$ cat src/rtl/num4bit_down.sv
// num4bit_down: synchronous down counter with parallel load, underflow
// borrow pulse, and wrap or one-shot stop at zero.
// Optional build macro: NUM4BIT_DOWN_BCD_EN selects a decade (mod-10) counter
// whose wrap target is 9 and whose load values above 9 are clamped to 9.
module num4bit_down #(
  parameter int unsigned WIDTH = 4
) (
  input  logic             clk,
  input  logic             reset,
  input  logic             en,
  input  logic             load,
  input  logic [WIDTH-1:0] din,
  input  logic             mode,
  output logic [WIDTH-1:0] q,
  output logic             tc,
  output logic             borrow,
  output logic             done
);

  typedef enum logic [1:0] {
    IDLE = 2'd0,
    RUN  = 2'd1,
    DONE = 2'd2
  } state_t;

`ifdef NUM4BIT_DOWN_BCD_EN
  localparam logic [WIDTH-1:0] MAX_VAL = WIDTH'(9);

  // Decade counting only makes sense on a 4-bit counter.
  if (WIDTH != 4) begin : g_bcd_width_check
    $error("num4bit_down: WIDTH must be 4 when NUM4BIT_DOWN_BCD_EN is defined");
  end
`else
  localparam logic [WIDTH-1:0] MAX_VAL = {WIDTH{1'b1}};
`endif

  state_t           state, state_nxt;
  logic [WIDTH-1:0] q_nxt;
  logic             borrow_nxt;
  logic             done_nxt;
  logic [WIDTH-1:0] load_val;

  // Load value after optional clamping to the decade range.
`ifdef NUM4BIT_DOWN_BCD_EN
  assign load_val = (din > MAX_VAL) ? MAX_VAL : din;
`else
  assign load_val = din;
`endif

  // Terminal count: zero while actively counting.
  assign tc = (q == '0) && (state == RUN);

  // State and output registers; reset clears everything to IDLE.
  always_ff @(posedge clk) begin
    if (reset) begin
      state  <= IDLE;
      q      <= '0;
      borrow <= 1'b0;
      done   <= 1'b0;
    end else begin
      state  <= state_nxt;
      q      <= q_nxt;
      borrow <= borrow_nxt;
      done   <= done_nxt;
    end
  end

  // Next state and next outputs: load beats count, count beats hold.
  always_comb begin
    state_nxt  = state;
    q_nxt      = q;
    borrow_nxt = 1'b0;
    done_nxt   = done;

    if (load) begin
      q_nxt     = load_val;
      state_nxt = RUN;
      done_nxt  = 1'b0;
    end else begin
      unique case (state)
        RUN: begin
          if (en) begin
            if (q != '0) begin
              q_nxt = q - WIDTH'(1);
            end else if (!mode) begin
              q_nxt      = MAX_VAL;
              borrow_nxt = 1'b1;
            end else begin
              borrow_nxt = 1'b1;
              done_nxt   = 1'b1;
              state_nxt  = DONE;
            end
          end
        end
        IDLE: begin
          state_nxt = IDLE;
        end
        DONE: begin
          state_nxt = DONE;
        end
        default: begin
          state_nxt = IDLE;
          q_nxt     = '0;
          done_nxt  = 1'b0;
        end
      endcase
    end
  end

endmodule
$ cat config.mk
export PLATFORM = asap7
export DESIGN_NAME = num4bit_down
export DESIGN_NICKNAME = d
export VERILOG_FILES = /design/src/rtl/num4bit_down.sv
export SDC_FILE = /design/constraint.sdc
export NUM_CORES = 1
export LEC_CHECK = 0
export CAP_MARGIN = 15
export CORE_MARGIN = 1
export CORE_UTILIZATION = 40
export CORNER = TC
export CTS_CLUSTER_DIAMETER = 25
export DETAILED_ROUTE_END_ITERATION = 16
export DONT_BUFFER_PORTS = 1
export MAX_ROUTING_LAYER = M5
export PLACE_DENSITY = 0.56
export SLEW_MARGIN = 5
export SYNTH_ARGS = -nofsm -noshare
export SYNTH_HDL_FRONTEND = slang
export SYNTH_SLANG_ARGS = --single-unit
$ cat constraint.sdc
# times in ps, capacitances in fF
create_clock -name clk -period 610 [get_ports clk]
set_clock_uncertainty 15 [all_clocks]
set_input_delay 30.5 -clock clk [delete_from_list [all_inputs] [get_ports clk]]
set_output_delay 30.5 -clock clk [all_outputs]
set_load 2 [all_outputs]
==> results of run 1 <==
[registers in the layout, summed over array words and instances (netlist names)]
signal,count
q,4
state,2
borrow,1
done,1
[synthesized netlist by cell type (all sizes together)]
| library cell | number |
|---|---|
| AND4 | 1 |
| AOI21 | 2 |
| INV | 10 |
| NOR2 | 1 |
| AO21 | 1 |
| OAI21 | 1 |
| OR2 | 1 |
| DFFHQN | 8 |
| OR3 | 1 |
| OA21 | 3 |
| XNOR2 | 2 |
| AOI211 | 4 |
| AND3 | 4 |
| AND5 | 1 |
| BUF | 4 |
| AND2 | 3 |
| OA211 | 4 |
| AOI22 | 4 |
[power groups by stage]
stage	sequential (uW)	combinational, uW	clock [uW]
after floorplan	18.1	9.86	0
after global placement	18.9	8.52	0
after detailed placement	19.0	8.54	0
after CTS	18.5	11.3	10.4
after global routing	18.6	11.9	10.9
final	18.5	11.3	10.3
[cells by family after synthesis]
family                 count (synthesis)  synth area share
AND/OR/NAND/NOR                       12             0.177
AO/OA/AOI/OAI                         19             0.343
buffers and inverters                 14             0.114
flip-flops                             8             0.321
XOR/XNOR                               2            0.0442
[cell type report]
cell class                      count  area [sq um]  area share
Tap cell                           30         0.875      0.0949
Timing Repair Buffer               17          1.24       0.134
Sequential cell                     8          2.33       0.253
Clock buffer                        3         0.219      0.0237
Multi-Input combinational cell     33          4.10       0.445
Inverter                           10         0.452      0.0491
[metal layers]
| layer | part of all wire | up-vias | GRT usage |
|---|---|---|---|
| M1 | - | 224 | - |
| M6 | 0 | 0 | - |
| M2 | 0.36 | 295 | 0.0974 |
| M7 | 0 | - | - |
| M5 | 0.078 | 0 | 0.0368 |
| M3 | 0.48 | 39 | 0.105 |
| M4 | 0.071 | 14 | 0.0162 |
[through the flow]
stage               hold slack (ps)  cell area (sq um)
detailed placement             11.3               7.76
finish                        0.803               9.21
floorplan                      17.4               7.26
global placement               11.2               7.76
CTS                           0.639               9.21
global route                  0.522               9.21
[worst max-delay path by stage]
stage	start	to	cells past startpoint
3_5_place_dp	q[0]	q[2]	4
4_1_cts	state[0]	q[0]	6
5_1_grt	state[0]	q[1]	6
3_3_place_gp	q[0]	q[2]	4
2_1_floorplan	q[1]	q[0]	4
6_report	state[0]	q[0]	6
==> summary.txt, run 1 <==
Status = completed
Crit-path leading delay family = flip-flops
Syn Std Cell Area = 7.26 sq um
First-pass GRT wire length = 239 um
Pre-CTS setup slack = 377 ps
Ant diodes = 0
Avg Cell Area, Syn = 0.132 sq um
Number of buffers on the longest clock path = 2
Post-route setup slack = 358 ps
Post-cts sizing count = 0
R2R Setup Slk = 358 ps
Reg2reg end = q[0]
LEAKAGE = 0.00678 uW
Hold EP = done
WL M3 = 67 um
CP max FO = 9
Starting density of the core = 0.426
Worst-path clk slew = 16 ps
Net Sw Power = 12.1 uW
Period utilisation layout = 0.413
Total grt overflow = 0
Filler instances = 99
Worst vdd ir = 0.919 mV
Synth Net Count = 64
Detailed Routing Iterations Pass 1 = 2
Clock Power Share = 0.257
Dpl cells = 81
Pwr Density = 4350 nW/um^2
CP peak stage delay = 77 ps
RePlAce Congestion = 0.519
Routed WL = 141 um
Worst path cell trace = INVx1, AND3x1, AOI22x1, BUFx2, AOI211x1, BUFx2
WS Path Type = flip-flop to flip-flop
Util after Layout = 0.540
Synth Instances = 55
Die area = 39.2 sq um
Crit-path slowest cell = DFFHQNx1
CTS tree = built
First-iteration detailed-routing DRC count = 2
DRC = 0
CP Launch Type = flip-flop
Largest area contributor in the netlist = DFFHQNx1
Cell Count, Final, Fillers Out = 101
PortBufs = 0
Final critical-path required period = 252 ps
Vias = 572
Post-synthesis sequential area ratio = 0.321
Clk root buf = BUFx2
Die width = 6.26 um
Top cells by area, synth = DFFHQNx1 (32%), AOI211x1 (9.6%), AOI22x1 (8.0%)
Post-CTS setup buffers = 0
Synth warn = 1
Min-delay src = en
Via-per-instance ratio = 5.66
Post-synth cell types = 21
Final Hold Viols = 0
Net Sw Frac = 0.301
Seq pwr share = 0.462
Worst r2r src = state[0]
WP buf/inv = 3
Worst Tran Pin Value = 67.3 ps
Relative slew margins = 0.790
Area Growth Syn to Fin = 26.9%
Combinational share of power = 0.282
Clock Latency Late Sink = 37 ps
TNS Setup = 0 ps
Critical path endpoint category = flip-flop
Fraction of layout cells with a size suffix above 1 = 0.507
Clock Sinks = 8
Unrepaired setup endpoints after global routing = no
M4 wire length = 10 um
Internal cell power = 28.0 uW
CP arrival = 264 ps
DP Wirelength = 103 um
#FFs+latches synth = 8
Reg2Reg Depth = 6
Wire per inst = 1.40 um
Hold Path Class = input port to flip-flop
Hold path cells = 2
Inserted Clock Buffers = 3
Total GRT Usage = 0.0680
Pins Over Slew Limit = 0
Critical path required time = 622 ps
Commonest non-fill, non-tap cell in the layout = BUFx2
FP Rows = 15
Io pins = 16
Hold-fix buffer count after cts = 17
Max Cap Violations = 0
Vias in the first global route = 599
Core box area = 17.1 sq um
Pin count of the biggest net entering global routing = 10
Die height = 6.26 um
Final ANT Viol Nets = 0
Endpoints failing setup = 0
Wire length on M2 = 51 um
Final net count = 82
Total power = 40.1 uW
Top cell type's share of synthesized area = 0.321
Cell mode on critical path = BUFx2
Peak Freq = 3970 MHz
Most frequent cells in the layout = BUFx2 (20), INVx1 (9), DFFHQNx1 (8)
H-tree level count = 1
(Power assumes the default switching activity.)
==> run 2: changes to the inputs <==
==> constraint.sdc (replaced) <==
# times in ps, capacitances in fF
create_clock -name clk -period 255 [get_ports clk]
set_clock_uncertainty 15 [all_clocks]
set_input_delay 12.75 -clock clk [delete_from_list [all_inputs] [get_ports clk]]
set_output_delay 12.75 -clock clk [all_outputs]
set_load 2 [all_outputs]
==> run 2 against run 1 <==
Against the previous run:
- design area increased by 5.2%
- sequential power increased by 130%
- setup slack got worse by 350 ps
- global-route usage increased by 0.61 points
- largest cell class unchanged
- die area unchanged
- highest routed layer unchanged
==> summary.txt, run 2 (same netlist as run 1, synthesis figures left out) <==
Most frequent cells in the layout = BUFx2 (23), INVx1 (9), DFFHQNx1 (8)
Routed WL = 150 um (+6.4%)
Filler instances = 108 (+9.1%)
Peak Freq = 4100 MHz (+3.4%)
Pins Over Slew Limit = 0 (unchanged)
Number of buffers on the longest clock path = 2 (unchanged)
WS Path Type = flip-flop to flip-flop
Clock Power Share = 0.253 (-0.004)
CP max FO = 5 (-4)
Worst vdd ir = 2.98 mV (+220%)
CTS tree = built
Post-cts sizing count = 0 (unchanged)
DP Wirelength = 105 um (+2.2%)
CP peak stage delay = 70 ps (-6 ps)
Commonest non-fill, non-tap cell in the layout = BUFx2
Net Sw Power = 30.2 uW (+150%)
Final Hold Viols = 0 (unchanged)
Total grt overflow = 0 (unchanged)
RePlAce Congestion = 0.514 (-1.1%)
Area Growth Syn to Fin = 33.5%
CP Launch Type = flip-flop
DRC = 0 (unchanged)
Worst path cell trace = AND3x1, XNOR2x2, AOI22x1, BUFx2, AOI211x1, BUFx2
Pwr Density = 10200 nW/um^2 (+140%)
Hold path cells = 4 (+2)
Hold WS = 2.28 ps (+1.48 ps)
Io pins = 16 (unchanged)
TNS Setup = 0 ps (unchanged)
Worst Tran Pin Value = 53.6 ps (-13.8 ps)
Die width = 6.26 um (unchanged)
Inserted Clock Buffers = 3 (unchanged)
Seq pwr share = 0.431 (-0.031)
Final ANT Viol Nets = 0 (unchanged)
Period utilisation layout = 0.957 (+0.543)
Combinational share of power = 0.316 (+0.034)
Multi-input logic area = 4.10 sq um (unchanged)
Clk root buf = BUFx2
Post-CTS setup buffers = 0 (unchanged)
Min-delay src = load
Reg2Reg Depth = 6 (unchanged)
Crit-path slowest cell = DFFHQNx1
Vias in the first global route = 626 (+4.5%)
Fraction of layout cells with a size suffix above 1 = 0.545 (+0.0384)
PortBufs = 0 (unchanged)
LEAKAGE = 0.00740 uW (+9.1%)
Starting density of the core = 0.426 (unchanged)
Internal cell power = 69.0 uW (+150%)
Reg with most FFs = q
Wire per inst = 1.40 um (+0.42%)
Worst-path clk slew = 17 ps (+2 ps)
Critical path required time = 276 ps (-346 ps)
Detailed Routing Iterations Pass 1 = 3 (+1)
Fin area = 9.70 sq um (+5.2%)
FP Rows = 15 (unchanged)
Via-per-instance ratio = 5.45 (-3.8%)
Status = completed
Core box area = 17.1 sq um (unchanged)
Pin count of the biggest net entering global routing = 9 (-1)
Regs by FF count = q x4, state x2
Placed instance area = 8.02 sq um (+3.4%)
Sequential cell area = 2.33 sq um (unchanged)
Critical path endpoint category = flip-flop
First-iteration detailed-routing DRC count = 10 (+8)
H-tree level count = 1 (unchanged)
Largest register FFs = 4 (unchanged)
R2R Setup Slk = 11 ps (-347 ps)
CP arrival = 265 ps (about the same)
Hold Path Class = input port to flip-flop
Total GRT Usage = 0.0741 (+0.00610)
Endpoints failing setup = 0 (unchanged)
Vias = 583 (+1.9%)
Hold-fix buffer count after cts = 20 (+3)
Clock Latency Late Sink = 38 ps (about the same)
Die area = 39.2 sq um (unchanged)
Max Cap Violations = 0 (unchanged)
Clock Sinks = 8 (unchanged)
Reg2reg end = q[3]
Cell mode on critical path = BUFx2
Final critical-path required period = 244 ps (-8.23 ps)
Worst r2r src = q[2]
Net Sw Frac = 0.305 (+0.00372)
Relative slew margins = 0.833 (+0.0431)
Unrepaired setup endpoints after global routing = no
First-pass GRT wire length = 256 um (+7.1%)
Ant diodes = 0 (unchanged)
Die height = 6.26 um (unchanged)
Hold EP = q[3]
Final net count = 88 (+7.3%)
## run 2: cell types whose count changed in the layout (fill, tap and decap cells not counted), sizes merged
cell,change
BUF,+6
## run 2: worst max-delay path by stage
stage               from    to  slack (ps)
finish              q[2]  q[3]          11
global route        q[2]  q[3]           6
CTS                 q[2]  q[3]          10
detailed placement  q[0]  q[1]          37
global placement    q[2]  q[3]          39
floorplan           q[1]  q[0]          37
## run 2: critical path, delay by kind of cell, from the launching register on
kind | cells | cell delay (ps)
AO/OA/AOI/OAI | 2 | 29
XOR/XNOR | 1 | 39
buffers and inverters | 2 | 45
flip-flops | 1 | 70
AND/OR/NAND/NOR | 1 | 42
## run 2: power by group through the flow
stage          sequential, uW  combinational (uW)  clock, uW
2_1_floorplan            43.4                23.6          0
3_3_place_gp             43.7                23.6          0
3_5_place_dp             43.9                23.7          0
4_1_cts                  42.8                31.1       25.2
5_1_grt                  42.8                32.6       27.0
6_report                 42.7                31.4       25.1
## run 2: cell type report
cell class                      instances  share of cell area
Timing Repair Buffer                   23               0.177
Sequential cell                         8               0.241
Multi-Input combinational cell         33               0.423
Inverter                               10              0.0466
Clock buffer                            3              0.0226
Tap cell                               30              0.0902
## run 2: per-stage QoR
step	power, uW	util	setup slack [ps]	instances
detailed placement	67.6	0.470	36.6	84
global route	102	0.568	5.80	107
CTS	99.1	0.568	9.57	107
finish	99.2	0.568	11.1	107
floorplan	66.9	-	37.0	55
global placement	67.3	0.470	39.3	84
## run 2: layer usage
layer / vias up / wire [um] / GRT usage / share of wire
M1: 236 / - / - / -
M2: 297 / 51 / 0.0956 / 0.34
M3: 39 / 71 / 0.116 / 0.47
M4: 11 / 13 / 0.0371 / 0.087
M5: 0 / 13 / 0.0309 / 0.087
M6: 0 / 0 / - / 0
M7: - / 0 / - / 0
==> run 3: changes to the inputs <==
--- a/config.mk
+++ b/config.mk
@@ -14,6 +14,7 @@
 export DONT_BUFFER_PORTS = 1
 export MAX_ROUTING_LAYER = M5
 export PLACE_DENSITY = 0.56
+export SETUP_SLACK_MARGIN = 50.0
 export SLEW_MARGIN = 5
 export SYNTH_ARGS = -nofsm -noshare
 export SYNTH_HDL_FRONTEND = slang
==> run 3 against run 2 <==
Against the previous run:
- via count fell by 2.1%
- sequential cell count did not move
- setup slack gained 30 ps
- power up 1.1%
- sequential share of layout area about the same
- die area stayed put
- combinational power is 5% higher
- global-route usage decreased by 0.32 points
- sequential power down 1%
- hold slack worse by 1.0 ps
- non-clock buffer count is 2 lower
- register-to-register slack gained 30 ps
- largest cell class unchanged
- largest power group unchanged
==> summary.txt, run 3 (same netlist as run 1, synthesis figures left out) <==
Status = completed
First-pass GRT wire length = 247 um (-3.5%)
Hold Path Class = input port to flip-flop
Commonest non-fill, non-tap cell in the layout = BUFx2
Peak Freq = 4670 MHz (+14%)
Total grt overflow = 0 (unchanged)
Clock Latency Late Sink = 38 ps (about the same)
Core box area = 17.1 sq um (unchanged)
Crit-path leading delay family = compound AO/OA/AOI/OAI gates
Crit-path slowest cell = DFFHQNx1
DP Wirelength = 110 um (+4.4%)
Die width = 6.26 um (unchanged)
Die height = 6.26 um (unchanged)
CP Launch Type = flip-flop
Vias in the first global route = 605 (-3.4%)
Clock Sinks = 8 (unchanged)
Unrepaired setup endpoints after global routing = yes
Wire per inst = 1.44 um (+2.6%)
Net Sw Power = 30.9 uW (+2.3%)
Final Hold Viols = 0 (unchanged)
Fin area = 9.71 sq um (+0.15%)
Worst-path clk slew = 17 ps (about the same)
Seq pwr share = 0.420 (-0.011)
First-iteration detailed-routing DRC count = 4 (-6)
Final ANT Viol Nets = 0 (unchanged)
Relative slew margins = 0.842 (+0.00953)
PortBufs = 0 (unchanged)
Fraction of layout cells with a size suffix above 1 = 0.547 (+0.00121)
Internal cell power = 69.4 uW (+0.58%)
Endpoints failing setup = 0 (unchanged)
Pins Over Slew Limit = 0 (unchanged)
WL M3 = 73 um (+2.8%)
Clock Power Share = 0.250 (-0.003)
WP buf/inv = 0 (-2)
Final critical-path required period = 214 ps (-29.7 ps)
Detailed Routing Iterations Pass 1 = 2 (-1)
Starting density of the core = 0.426 (unchanged)
LEAKAGE = 0.00737 uW (-0.37%)
CP max FO = 5 (unchanged)
Largest register FFs = 4 (unchanged)
Regs by FF count = q x4, state x2
Via-per-instance ratio = 5.44 (-0.19%)
Placed instance area = 7.93 sq um (-1.1%)
Critical path endpoint category = flip-flop
WS Path Type = flip-flop to flip-flop
Pwr Density = 10300 nW/um^2 (+0.95%)
Vias = 571 (-2.1%)
Max Cap Violations = 0 (unchanged)
Period utilisation layout = 0.840 (-0.117)
Worst vdd ir = 2.76 mV (-7.5%)
CP arrival = 223 ps (-41 ps)
Worst Tran Pin Value = 50.5 ps (-3.05 ps)
Inserted Clock Buffers = 3 (unchanged)
CP peak stage delay = 65 ps (-6 ps)
Final net count = 86 (-2.3%)
Combinational share of power = 0.329 (+0.013)
RePlAce Congestion = 0.495 (-3.7%)
Net Sw Frac = 0.308 (+0.00358)
CTS tree = built
Pin count of the biggest net entering global routing = 9 (unchanged)
M4 wire length = 11 um (-15%)
Die area = 39.2 sq um (unchanged)
Clk root buf = BUFx2
Critical path required time = 264 ps (-12 ps)
Worst path cell trace = AND5x2, OA21x2, OA211x2, AOI211x1
Number of buffers on the longest clock path = 2 (unchanged)
Total GRT Usage = 0.0709 (-0.00321)
Most frequent cells in the layout = BUFx2 (18), INVx1 (9), DFFHQNx1 (8), BUFx3 (6)
Reg with most FFs = q
H-tree level count = 1 (unchanged)
Ant diodes = 0 (unchanged)
DRC = 0 (unchanged)
Wire length on M2 = 52 um (+2.0%)
Io pins = 16 (unchanged)
Routed WL = 151 um (+0.67%)
TNS Setup = 0 ps (unchanged)
Area Growth Syn to Fin = 33.7%
FP Rows = 15 (unchanged)
## run 3: power groups by stage
stage	Clock [uW]	Combinational, uW	Sequential (uW)
global route	26.8	34.2	42.3
detailed placement	0	23.0	44.0
floorplan	0	23.6	43.4
CTS	25.3	32.2	42.0
global placement	0	22.8	43.9
finish	25.1	33.0	42.2
## run 3: worst register-to-register path, delay by kind of cell (launching register included)
kind / cells / stage delay [ps]
AND/OR/NAND/NOR: 1 / 39
AO/OA/AOI/OAI: 3 / 81
flip-flops: 1 / 65
## run 3: final cells by class
cell class              instances  area (sq um)
clock buffers                   3         0.219
fillers                       104          7.35
inverters                      10         0.452
multi-input cells              33          4.21
flip-flops and latches          8          2.33
well taps                      30         0.875
repair buffers                 21          1.62
## run 3: routing by layer
layer / track usage / share of wire / vias to the layer above
M7: - / 0 / -
M1: - / - / 232
M4: 0.0220 / 0.073 / 12
M3: 0.110 / 0.48 / 27
M5: 0.0356 / 0.093 / 0
M6: - / 0 / 0
M2: 0.0995 / 0.34 / 300
## run 3: worst paths after layout
path                              from  endpoint  slack [ps]  depth (start not counted)
worst max-delay path              q[1]      q[3]          41                          4
worst min-delay path            din[2]      q[2]           1                          4
worst max register to register    q[1]      q[3]          41                          4
worst min register to register    done      done          61                          2
## run 3: stage by stage
stage	total power (uW)	setup slack (ps)	instances	utilization	hold WS, ps
2_1_floorplan	66.9	37.0	55	-	0.322
3_3_place_gp	66.8	31.4	83	0.465	-6.07
3_5_place_dp	67.0	29.4	83	0.465	-5.93
4_1_cts	99.5	41.2	105	0.563	1.10
5_1_grt	103	35.7	105	0.569	2.18
6_report	100	40.8	105	0.569	1.25
## run 3: what timing repair did
action	CTS	global route
endpoints found under the setup margin	8	7
hold endpoints to repair	8	0
setup buffers	4	0
gates resized for setup	1	1
pin swaps	8	4
hold buffers	15	0
gates cloned	0	0
